`config.mk`:
```
export PLATFORM = ihp-sg13g2
export DESIGN_NAME = ahb_decode_mux
export DESIGN_NICKNAME = d
export VERILOG_FILES = /design/src/rtl/ahb_decode_mux.sv
export SDC_FILE = /design/constraint.sdc
export NUM_CORES = 1
export LEC_CHECK = 0
export BUFFER_PORTS_ARGS = -buffer_cell sg13g2_buf_2
export CORE_MARGIN = 20
export CORE_UTILIZATION = 17
export CTS_CLUSTER_DIAMETER = 60
export DETAILED_ROUTE_END_ITERATION = 10
export PLACE_DENSITY = 0.89
export SYNTH_ARGS = -nofsm -noshare
export SYNTH_HDL_FRONTEND = slang
export SYNTH_SLANG_ARGS = --single-unit
```
`constraint.sdc`:
```
create_clock -name clk -period 1.36 [get_ports clk]
set_clock_uncertainty 0.05 [all_clocks]
set_input_delay 0.272 -clock clk [delete_from_list [all_inputs] [get_ports clk]]
set_output_delay 0.272 -clock clk [all_outputs]
set_load 0.01 [all_outputs]
```
`src/rtl/ahb_decode_mux.sv`:
```
// rtl/ahb_decode_mux.sv - AHB-Lite decoder/multiplexor, one manager to NSAT satellites plus default error satellite
// Optional wait-state watchdog enabled by defining AHB_DECODE_MUX_TIMEOUT_EN.
module ahb_decode_mux #(
  parameter int                 NSAT     = 4,
  parameter logic [NSAT*32-1:0] SAT_BASE = {NSAT{32'h0}},
  parameter logic [NSAT*32-1:0] SAT_MASK = {NSAT{32'hFFFF_0000}},
  parameter int                 TO_CYC   = 256
) (
  input  logic                 clk,
  input  logic                 nrst,
  input  logic [31:0]          m_haddr,
  input  logic [1:0]           m_htrans,
  input  logic                 m_hwrite,
  input  logic [2:0]           m_hsize,
  input  logic [2:0]           m_hburst,
  input  logic [31:0]          m_hwdata,
  output logic [31:0]          m_hrdata,
  output logic                 m_hready,
  output logic                 m_hresp,
  output logic [NSAT-1:0]      s_hsel,
  output logic [NSAT-1:0]      s_hready,
  input  logic [NSAT*32-1:0]   s_hrdata,
  input  logic [NSAT-1:0]      s_hreadyout,
  input  logic [NSAT-1:0]      s_hresp,
  output logic                 dec_err,
  output logic                 to_err
);

  localparam int IW = (NSAT > 1) ? $clog2(NSAT) : 1;

  typedef enum logic [2:0] {
    D_IDLE = 3'd0,
    D_ERR1 = 3'd1,
    D_ERR2 = 3'd2
`ifdef AHB_DECODE_MUX_TIMEOUT_EN
    , T_ERR1 = 3'd3
    , T_ERR2 = 3'd4
`endif
  } state_e;

  state_e        state_q;
  logic          err_ready_q;
  logic          err_resp_q;
  logic          dec_err_q;
  logic [IW-1:0] idx_q;
  logic          def_q;

  logic          active;
  logic          hit;
  logic [IW-1:0] hit_idx;
  logic          unm_lat;

  logic          sat_ok;
  logic          sat_ready;
  logic          sat_resp;
  logic [31:0]   sat_rdata;

  // Control/data inputs that are only broadcast to satellites, never decoded here.
  logic unused_ok;
  assign unused_ok = ^{m_htrans[0], m_hwrite, m_hsize, m_hburst, m_hwdata};

  assign active = m_htrans[1];

  // Descending scan so the lowest matching index is the last to overwrite.
  always_comb begin
    hit     = 1'b0;
    hit_idx = '0;
    s_hsel  = '0;
    for (int i = NSAT - 1; i >= 0; i--) begin
      if (active && ((m_haddr & SAT_MASK[32*i +: 32]) == SAT_BASE[32*i +: 32])) begin
        hit       = 1'b1;
        hit_idx   = IW'(i);
        s_hsel    = '0;
        s_hsel[i] = 1'b1;
      end
    end
  end

  always_comb begin
    sat_ok    = 1'b0;
    sat_ready = 1'b1;
    sat_resp  = 1'b0;
    sat_rdata = '0;
    for (int i = 0; i < NSAT; i++) begin
      if (idx_q == IW'(i)) begin
        sat_ok    = 1'b1;
        sat_ready = s_hreadyout[i];
        sat_resp  = s_hresp[i];
        sat_rdata = s_hrdata[32*i +: 32];
      end
    end
  end

  // Error states own the bus; otherwise a valid satellite index drives it, else the idle default.
  always_comb begin
    m_hready = 1'b1;
    m_hresp  = 1'b0;
    m_hrdata = '0;
    if (state_q != D_IDLE) begin
      m_hready = err_ready_q;
      m_hresp  = err_resp_q;
    end else if (!def_q && sat_ok) begin
      m_hready = sat_ready;
      m_hresp  = sat_resp;
      m_hrdata = sat_rdata;
    end
  end

  assign s_hready = {NSAT{m_hready}};
  assign unm_lat  = m_hready && active && !hit;
  assign dec_err  = dec_err_q;

  always_ff @(posedge clk) begin
    if (!nrst) begin
      def_q <= 1'b1;
      idx_q <= '0;
    end else if (m_hready) begin
      def_q <= !(active && hit);
      idx_q <= hit_idx;
    end
  end

`ifdef AHB_DECODE_MUX_TIMEOUT_EN
  localparam int WW = ($clog2(TO_CYC + 1) > 9) ? $clog2(TO_CYC + 1) : 9;

  logic [WW-1:0] wcnt_q;
  logic          to_err_q;
  logic          sat_wait;

  assign sat_wait = (state_q == D_IDLE) && !def_q && sat_ok && !sat_ready;
  assign to_err   = to_err_q;
`else
  assign to_err   = 1'b0;
`endif

  always_ff @(posedge clk) begin
    if (!nrst) begin
      state_q     <= D_IDLE;
      err_ready_q <= 1'b1;
      err_resp_q  <= 1'b0;
      dec_err_q   <= 1'b0;
`ifdef AHB_DECODE_MUX_TIMEOUT_EN
      to_err_q    <= 1'b0;
      wcnt_q      <= '0;
`endif
    end else begin
      dec_err_q <= 1'b0;
`ifdef AHB_DECODE_MUX_TIMEOUT_EN
      to_err_q  <= 1'b0;
      wcnt_q    <= '0;
`endif
      case (state_q)
        D_ERR1: begin
          state_q     <= D_ERR2;
          err_ready_q <= 1'b1;
          err_resp_q  <= 1'b1;
        end
`ifdef AHB_DECODE_MUX_TIMEOUT_EN
        T_ERR1: begin
          state_q     <= T_ERR2;
          err_ready_q <= 1'b1;
          err_resp_q  <= 1'b1;
        end
`endif
        // D_IDLE and both second ERROR cycles accept a new transfer.
        default: begin
          if (unm_lat) begin
            state_q     <= D_ERR1;
            err_ready_q <= 1'b0;
            err_resp_q  <= 1'b1;
            dec_err_q   <= 1'b1;
          end
`ifdef AHB_DECODE_MUX_TIMEOUT_EN
          else if (sat_wait && (wcnt_q == WW'(TO_CYC - 2))) begin
            state_q     <= T_ERR1;
            err_ready_q <= 1'b0;
            err_resp_q  <= 1'b1;
            to_err_q    <= 1'b1;
          end else if (sat_wait) begin
            wcnt_q <= wcnt_q + 1'b1;
          end
`endif
          else begin
            state_q     <= D_IDLE;
            err_ready_q <= 1'b1;
            err_resp_q  <= 1'b0;
          end
        end
      endcase
    end
  end

endmodule

```
======== Yosys cells after proc, flatten, opt, wreduce, memory -nomap -nowiden ========
Cells that the tools add are included.
storage, ports and cells
  bits in registers ....................... 7
  input port bits ......................... 211
cells by class
  equality and inequality tests ........... 1
  bitwise gates (word level) .............. 1
  muxes and demuxes ....................... 13
  reductions and logical operators ........ 9
operators with widths
  kind                  count
  $mux W32              2
  $logic_not A32 Y1     1
  $mux W1               10
  $logic_and A1 B1 Y1   4
  $eq A3 B1 Y1 const B  1
  $reduce_bool A3 Y1    1
  $logic_not A1 Y1      2
  $mux W2               1
  $reduce_or A2 Y1      1
  $not A1 Y1            1

======== Logic depth before layout (Yosys ltp) ========
Gate-level depths: netlist of run 1.
  word-level depth ........................ 7
  depth in mapped cells ................... 5
  gate-level depth less buffers ........... 4

======== Worst setup path after synthesis of run 1 ========
OpenSTA, ideal clock, no wires.
  kind .................................... input to output
  start point ............................. input m_haddr[20]
  end point ............................... output s_hsel[0]
  stages .................................. 4
  path slack .............................. 166 ps
  path buffers ............................ 1
  arrival ................................. 872 ps
  cells stage by stage .................... nor4_2 -> nand4_1 -> nor4_2 -> buf_1
between the ends
  longest elaborated chain between the ends .. 3
ends and longest elaborated chain
  element              RTL line  RTL
  start: declaration   11        input logic [31:0] m_haddr,
  $logic_not A32 Y1    70        if (active && ((m_haddr & SAT_MASK[32*i +: 32]) == SAT_BASE[32*i +: 32])) begin
  $logic_and A1 B1 Y1  70
  $mux W1              70
  end: declaration     20        output logic [NSAT-1:0] s_hsel,
Every way passes these cells.

======== Worst setup path after layout of run 1 ========
Same ends and word-level chain as after synthesis.

==> results of run 1 <==
kinds of logic (layout without fill, tap and decap cells):
| group | Yosys count | in the layout | share of synthesized area, % |
|---|---|---|---|
| mux | 1 | 1 | 1.938 |
| flops | 5 | 5 | 26.16 |
| other cells | 2 | 9 | 1.550 |
| buf+inv | 15 | 108 | 11.05 |
| simple gates | 54 | 54 | 55.43 |
| compound gates | 4 | 4 | 3.876 |
power by group through the flow:
stage               logic (mW)  registers [mW]  clock network, mW
floorplan               0.0221           0.204                  0
global placement        0.0754           0.204                  0
detailed placement      0.0775           0.205                  0
CTS                     0.0776           0.203              0.129
global route            0.0854           0.204              0.137
finish                  0.0783           0.203              0.125
registers in the layout, summed over array words and instances (netlist names):
register	count
state_q	2
def_q	1
err_ready_q	1
err_resp_q	1
metal layers:
metal,share of wire (%),wire [um]
Metal5,0,0
Metal4,0.11,5
Metal3,42,1907
Metal2,58,2602
path summary, 6_finish.rpt:
| path | startpoint | endpoint | slack, ps | cells after the start |
|---|---|---|---|---|
| setup / recovery | m_haddr[20] | s_hsel[0] | 90 | 5 |
| hold / removal | nrst | def_q$_SDFFE_PN1P_ | 200 | 2 |
| setup reg to reg | state_q[0]$_SDFF_PP0_ | err_ready_q$_SDFF_PP1_ | 380 | 4 |
| hold reg to reg | def_q$_SDFFE_PN1P_ | def_q$_SDFFE_PN1P_ | 300 | 2 |
metrics by stage:
stage | instances | setup slack [ps] | power [mW]
finish | 181 | 87.28 | 0.4067
global route | 181 | 2.291 | 0.4260
CTS | 180 | 21.69 | 0.4100
detailed placement | 176 | 78.21 | 0.2821
global placement | 176 | 88.10 | 0.2798
floorplan | 88 | 165.8 | 0.2263
layout by cell type, fill, tap and decap left out:
master / netlist / layout
and2_1: 32 / 32
buf_1: 12 / 5
nor4_1: 1 / 1
a21oi_1: 1 / 1
or4_1: 1 / 1
or2_1: 2 / 2
tiehi: 1 / 5
o21ai_1: 3 / 3
nor2_1: 3 / 3
dfrbpq_1: 5 / 5
or3_1: 1 / 1
nor4_2: 2 / 2
inv_1: 3 / 4
nand2_1: 3 / 3
nor3_1: 4 / 4
nand4_1: 2 / 2
mux2_1: 1 / 1
buf_4: 0 / 3
buf_2: 0 / 96
nand2b_1: 1 / 1
tielo: 1 / 4
nor2b_1: 2 / 2
critical path, delay by kind of cell:
| family | cells | cell delay [ps] |
|---|---|---|
| AND/OR/NAND/NOR | 3 | 490 |
| buffers and inverters | 2 | 180 |
layout make-up:
class,instances,area (um2),area share (%)
sequential,5,244.9,13.20
multi-input combinational,59,573.4,30.89
tie,9,65.32,3.519
clock buffer,3,43.55,2.346
timing repair buffer,101,907.2,48.88
inverter,3,16.33,0.8798
clock inverter,1,5.443,0.2933
repair_timing:
action / 4_1_cts / 5_1_grt
setup buffers: 0 / 1
gates resized for setup: 0 / 4
hold buffers: 0 / 0
setup endpoints to repair: 0 / 29
endpoints found under the hold margin: 0 / 0
==> reports/summary.txt, run 1 <==
Clk pwr share: 30.8%
Placed Area: 1793 um2
Starting Density: 18.61%
Die area: 13,040 um2
Critical path class: primary input to output pin
Setup TNS: 0 ps
Yosys reg bits: 5
Metal4 Track Usage GR: 0%
H-tree Lvls: 1
Clk Latency, worst-skew pair: 160 ps
DRT iter0 DRCs: 27
Drt first pass iters: 4
Required @ worst endpoint: 1040 ps
Share of the synthesized area in the top cell type: 31.01%
Layout cell share with drive strength beyond 1: 55.80%
Critical path's slowest cell: nand4_1
Mapped Avg Cell Area: 11.56 um2
Startpoint types: primary input
GR Util Metal2: 11.79%
Ant diodes: 0
DP HPWL: 4.158 mm
CP max FO: 2
CP cell instances: buf_2 -> nor4_2 -> nand4_1 -> nor4_2 -> buf_2
Fin crit share: 93.58%
Worst Tran Pin Value: 163.2 ps
Max_cap viols: 0
Outcome: completed
Clk buf depth: 2
VDD IR-drop max: 1414 uV
Top cells by count, synth: and2_1 (32), buf_1 (12), dfrbpq_1 (5)
Max Fclk: 0.7857 GHz
Post-synthesis sequential area ratio: 26.16%
Initial antenna violation count: 0
Critical Path End Type: output pin
Setup-failing EPs final: 0
Post-DRT Antenna Nets: 0
Metal3 usage: 6.559%
Critical path arrival: 950 ps
Distinct cells, synth: 20
Switching power total: 0.07444 mW
Total grt overflow: 0
Height of the die: 114.2 um
First-pass GRT wire length: 5.925 mm
GRT Total Usage: 4.424%
Global route hottest layer: Metal2
Hold Crit Class: primary input to flop
Routability cong.: 0.4709
Syn Inst Count: 81
Comb pwr share: 19.3%
Power Dens Cells: 219.1 nW/um2
Most common cell in the synthesized netlist: and2_1
Leakage: 207.9 nW
Pin count of the biggest net entering global routing: 9
Chip Width: 114.2 um
Sequential Power Share: 49.9%
Period minus WS final: 1273 ps
Drt drc: 0
Nets: 393
Area growth, synth to finish: 98.26%
CTS tree: done
# Taps: 0
Final Hold Fails: 0
Tightest hold margin: 202.5 ps
Internal power: 0.3321 mW
Syn. warnings: 1
Fin area: 1856 um2
Wire length per cell: 24.94 um
Vias in the first global route: 777
Max-fanout violation count: 0
Area contributors post-synth: and2_1 (31%), dfrbpq_1 (26%), buf_1 (9.3%), nor4_2 (4.7%), nor3_1 (3.9%)
Sw frac: 18.30%
CP max stage delay: 200 ps
CORE AREA: 5030 um2
RSZ-0062 raised after global routing: no
Clk slew on worst S/H paths: 30 ps
Vias per Instance: 4.199
CTS sink cnt: 5
Fill count: 354
IO Port Bufs: 92
Post-Route WL: 4.514 mm
Util after Layout: 36.90%
CTS buffer count: 3
Mapped Area: 936.2 um2
Leading area contributor after synthesis: and2_1
Max_slew headroom: 93.49%
Via Count: 760
Slew Viols, Final: 0
IO Count: 255
Most used DFF post-synth: dfrbpq_1
Root buffer selected by CTS: buf_4
Rows: 18
Note: power is estimated with default switching activity, not from simulation.
==> run 2: changes to the inputs <==
==> config.mk (replaced) <==
export PLATFORM = ihp-sg13g2
export DESIGN_NAME = ahb_decode_mux
export DESIGN_NICKNAME = d
export VERILOG_FILES = /design/src/rtl/ahb_decode_mux.sv
export SDC_FILE = /design/constraint.sdc
export NUM_CORES = 1
export LEC_CHECK = 0
export CORE_AREA = 20 20 83 86
export CTS_CLUSTER_DIAMETER = 60
export DETAILED_ROUTE_END_ITERATION = 10
export DIE_AREA = 0 0 103 106
export DONT_BUFFER_PORTS = 1
export GPL_TIMING_DRIVEN = 0
export PLACE_DENSITY = 0.43
export SYNTH_ARGS = -nofsm -noshare
export SYNTH_HDL_FRONTEND = slang
export SYNTH_SLANG_ARGS = --single-unit
==> reports/summary.txt, run 2 (same netlist as run 1, synthesis figures left out) <==
Outcome: completed
FF+latch area: 246.8 um2
Drt drc: 0
Worst Tran Pin Value: 186.0 ps
Origin of the critical flop-to-flop path: state_q[0]$_SDFF_PP0_
# Taps: 0
Ant diodes: 0
Critical Path End Type: output pin
CP max stage delay: 220 ps
CORE AREA: 3774 um2
Clk Latency, worst-skew pair: 140 ps
DP HPWL: 3.357 mm
Height of the die: 106 um
CP cell instances: nor3_2 -> buf_1 -> buf_2 -> and2_1
Power Dens Cells: 292.1 nW/um2
Final Hold Fails: 0
Metal4 wire length: 6 um
IO Count: 255
Hold Startpoint: nrst
Area of the multi-input gates: 584.2 um2
Largest Register: state_q
Routability cong.: 0.6562
Root buffer selected by CTS: buf_2
Nets: 309
Hold path endpoint: def_q$_SDFFE_PN1P_
Period minus WS final: 1220 ps
Initial antenna violation count: 0
GRT Total Usage: 4.229%
Post-Route WL: 3.693 mm
H-tree Lvls: 1
Rows: 16
VDD IR-drop max: 1824 uV
CTS sink cnt: 5
Setup-failing EPs final: 0
Pin count of the biggest net entering global routing: 11
CTS buffer count: 3
R2R Path End: err_ready_q$_SDFF_PP1_
Max_slew headroom: 92.58%
PnR worst setup slack: 140.2 ps
Required @ worst endpoint: 1040 ps
Metal3 WL: 1.767 mm
Critical path's slowest cell: dfrbpq_2
Hold Crit Class: primary input to flop
Via Count: 500
Clk slew on worst S/H paths: 40 ps
DP Worst Slack: 62.53 ps
Worst Hold Depth: 1
Total grt overflow: 0
Setup TNS: 0 ps
Vias per Instance: 5.155
# hold bufs at CTS: 0
Fill count: 265
Metal2 Wirelength: 1.919 mm
RSZ-0062 raised after global routing: no
CTS tree: done
Post-DRT Antenna Nets: 0
Worst r2r path cells: 4
Startpoint types: flop
Vias in the first global route: 502
Max_cap viols: 0
Critical path class: flop to output pin
Fin crit share: 89.69%
Max-fanout violation count: 0
Most frequent cells in the layout: and2_1 (32), buf_1 (14), buf_2 (6)
Slew Viols, Final: 0
CP max FO: 8
Critical path arrival: 900 ps
Chip Width: 103 um
DRT iter0 DRCs: 15
First-pass GRT wire length: 4.658 mm
Starting Density: 24.81%
Max Fclk: 0.8198 GHz
Worst reg-to-reg setup slack: 380 ps
Wire length per cell: 38.07 um
Max FFs per register: 2
Most common cell after layout, fill and taps aside: and2_1
Leakage: 171.4 nW
Drt first pass iters: 4
Clk buf depth: 2
IO Port Bufs: 0
Layout cell share with drive strength beyond 1: 11.34%
Area growth, synth to finish: 14.73%
Die area: 10,920 um2
run 2: repair_timing:
action | in CTS | in global routing
resized for setup | 1 | 5
setup buffers | 0 | 2
setup endpoints to repair | 30 | 29
pin swaps | 0 | 2
run 2: layer usage:
layer   vias to the layer above  track usage [%]  share of wire (%)
Metal1                      276                -                  -
Metal2                      222            9.609                 52
Metal4                        0                0               0.16
Metal3                        2            7.571                 48
Metal5                        -                0                  0
run 2: power by group:
part           internal, mW  switching (mW)
sequential            0.200         0.00387
clock                0.0454          0.0374
combinational        0.0110          0.0154
run 2: area by class of cell:
class,count,area share (%)
Buffer,12,8.108
Timing Repair Buffer,5,3.885
Tie cell,9,6.081
Multi-Input combinational cell,59,54.39
Clock inverter,1,0.5068
Clock buffer,3,2.534
Sequential cell,5,22.97
Inverter,3,1.520
run 2: per-stage QoR:
| stage | instance area (um2) | hold WS (ps) | power [mW] | util (%) | std cells |
|---|---|---|---|---|---|
| 6_report | 1074 | 148.6 | 0.3137 | 28.46 | 97 |
| 5_1_grt | 1074 | 132.6 | 0.3321 | 28.46 | 97 |
| 4_1_cts | 1027 | 144.6 | 0.3156 | 27.21 | 92 |
| 3_5_place_dp | 987.0 | 297.9 | 0.2310 | 26.15 | 88 |
| 3_3_place_gp | 987.0 | 294.9 | 0.2306 | 26.15 | 88 |
| 2_1_floorplan | 987.0 | 261.9 | 0.2263 | - | 88 |
run 2: worst max-delay path by stage:
stage	start	cells past startpoint	to	slack, ps
after CTS	state_q[0]$_SDFF_PP0_	5	s_hready[2]	20
after detailed placement	m_haddr[20]	4	s_hsel[0]	60
after global placement	m_haddr[20]	4	s_hsel[0]	70
after global routing	state_q[0]$_SDFF_PP0_	4	m_hrdata[0]	10
final	state_q[0]$_SDFF_PP0_	4	m_hrdata[6]	140
after floorplan	m_haddr[20]	4	s_hsel[0]	170
run 2: worst max-delay path: cells and delay by family (launching register included):
| kind | cells | cell delay, ps |
|---|---|---|
| flops | 1 | 220 |
| buf+inv | 2 | 250 |
| simple gates | 2 | 280 |
==> run 3: changes to the inputs <==
--- a/config.mk
+++ b/config.mk
@@ -5,13 +5,17 @@
 export SDC_FILE = /design/constraint.sdc
 export NUM_CORES = 1
 export LEC_CHECK = 0
+export CAP_MARGIN = 40
+export CELL_PAD_IN_SITES_DETAIL_PLACEMENT = 1
+export CELL_PAD_IN_SITES_GLOBAL_PLACEMENT = 1
 export CORE_AREA = 20 20 83 86
 export CTS_CLUSTER_DIAMETER = 60
 export DETAILED_ROUTE_END_ITERATION = 10
 export DIE_AREA = 0 0 103 106
 export DONT_BUFFER_PORTS = 1
 export GPL_TIMING_DRIVEN = 0
-export PLACE_DENSITY = 0.43
+export PLACE_DENSITY = 0.77
+export SLEW_MARGIN = 20
 export SYNTH_ARGS = -nofsm -noshare
 export SYNTH_HDL_FRONTEND = slang
 export SYNTH_SLANG_ARGS = --single-unit
==> reports/summary.txt, run 3 (same netlist as run 1, synthesis figures left out) <==
CTS buffer count: 3
Startpoint types: primary input
Hold Crit Class: primary input to flop
Fill count: 304
First-pass GRT wire length: 5.443 mm
Worst Tran Pin Value: 192.7 ps
Max_slew headroom: 92.31%
Setup TNS: 0 ps
Critical path's slowest cell: nor4_2
Top cell by count, worst path: nor4_2
Drt drc: 0
Largest Register: state_q
Routability cong.: 0.6522
Clk slew on worst S/H paths: 40 ps
GRT Total Usage: 5.038%
Ant diodes: 0
Metal4 wire length: 0 um
Util after Layout: 28.41%
Post-DRT Antenna Nets: 0
Via Count: 526
Setup-failing EPs final: 0
IO Count: 255
Area growth, synth to finish: 14.53%
Area of the multi-input gates: 584.2 um2
Chip Width: 103 um
Critical path arrival: 930 ps
Post-Route WL: 4.019 mm
H-tree Lvls: 1
Tightest hold margin: 147.3 ps
Die area: 10,920 um2
Final Hold Fails: 0
Vias per Instance: 5.423
Wire length per cell: 41.43 um
Period minus WS final: 1256 ps
Initial antenna violation count: 0
Leakage: 161.1 nW
Critical Path End Type: output pin
DRT iter0 DRCs: 13
Post-route insts no fill: 97
RSZ-0062 raised after global routing: no
CTS tree: done
Required @ worst endpoint: 1040 ps
Outcome: completed
CORE AREA: 3774 um2
Height of the die: 106 um
Nets: 309
Pin count of the biggest net entering global routing: 11
Vias in the first global route: 562
Metal2 Wirelength: 1.712 mm
Drt first pass iters: 2
Max-fanout violation count: 0
Placed cell count: 89
Most common cell after layout, fill and taps aside: and2_1
CTS sink cnt: 5
DP HPWL: 3.782 mm
CP cell instances: nor4_2 -> nand4_1 -> nor4_2 -> buf_1
# Taps: 0
Rows: 16
FF+latch area: 244.9 um2
# hold bufs at CTS: 0
CP max stage delay: 220 ps
Starting Density: 24.81%
Power Dens Cells: 290.0 nW/um2
Critical path class: primary input to output pin
IO Port Bufs: 0
Metal3 WL: 2.307 mm
Placed Area: 994.3 um2
Clk Latency, worst-skew pair: 140 ps
VDD IR-drop max: 4166 uV
CP max FO: 4
Clk buf depth: 2
Fin crit share: 92.34%
Most frequent cells in the layout: and2_1 (32), buf_1 (14), buf_2 (6)
Max_cap viols: 0
Slew Viols, Final: 0
Max FFs per register: 2
Root buffer selected by CTS: buf_2
Max Fclk: 0.7963 GHz
Fin area: 1072 um2
Layout cell share with drive strength beyond 1: 10.31%
Total grt overflow: 0
## run 3: cell types whose count changed in the layout (fill, tap and decap cells not counted)
cell / delta
dfrbpq_2: -1
dfrbpq_1: +1
## run 3: where the power goes
part           internal (mW)  switching (mW)  total, mW
Sequential             0.200         0.00382      0.204
Combinational         0.0109          0.0156     0.0265
Clock                 0.0454          0.0352     0.0807
Total                  0.256          0.0546      0.311
## run 3: final timing paths
kind | from | end | depth (start not counted) | slack, ps
setup / recovery | m_haddr[20] | s_hsel[0] | 4 | 100
hold / removal | nrst | def_q$_SDFFE_PN1P_ | 1 | 150
setup reg to reg | state_q[0]$_SDFF_PP0_ | err_ready_q$_SDFF_PP1_ | 4 | 350
hold reg to reg | def_q$_SDFFE_PN1P_ | def_q$_SDFFE_PN1P_ | 2 | 310
## run 3: routing by layer
layer | track usage, % | vias up | share of wire [%]
Metal3 | 9.480 | 0 | 57
Metal2 | 10.80 | 250 | 43
Metal5 | 0 | - | 0
Metal4 | 0 | 0 | 0
Metal1 | - | 276 | -
## run 3: per-stage QoR
stage | setup slack, ps | power (mW)
global route | 1.401 | 0.3270
global placement | 74.36 | 0.2303
detailed placement | 72.80 | 0.2314
floorplan | 165.8 | 0.2263
CTS | 0.05529 | 0.3126
finish | 104.1 | 0.3110
## run 3: area by class of cell
cell class,count,share of cell area [%]
Clock buffer,3,2.538
Multi-Input combinational cell,59,54.48
Clock inverter,1,0.5076
Timing Repair Buffer,5,3.892
Tie cell,9,6.091
Buffer,12,8.122
Sequential cell,5,22.84
Inverter,3,1.523
## run 3: critical path: cells and delay by family
kind | cells | cell delay [ps]
buffers and inverters | 1 | 140
AND/OR/NAND/NOR | 3 | 520
## run 3: what timing repair did
action | in CTS | in global routing
gates resized for setup | 1 | 4
pin swaps | 0 | 2
endpoints found under the setup margin | 28 | 29
cloned | 0 | 0
setup buffers | 0 | 2
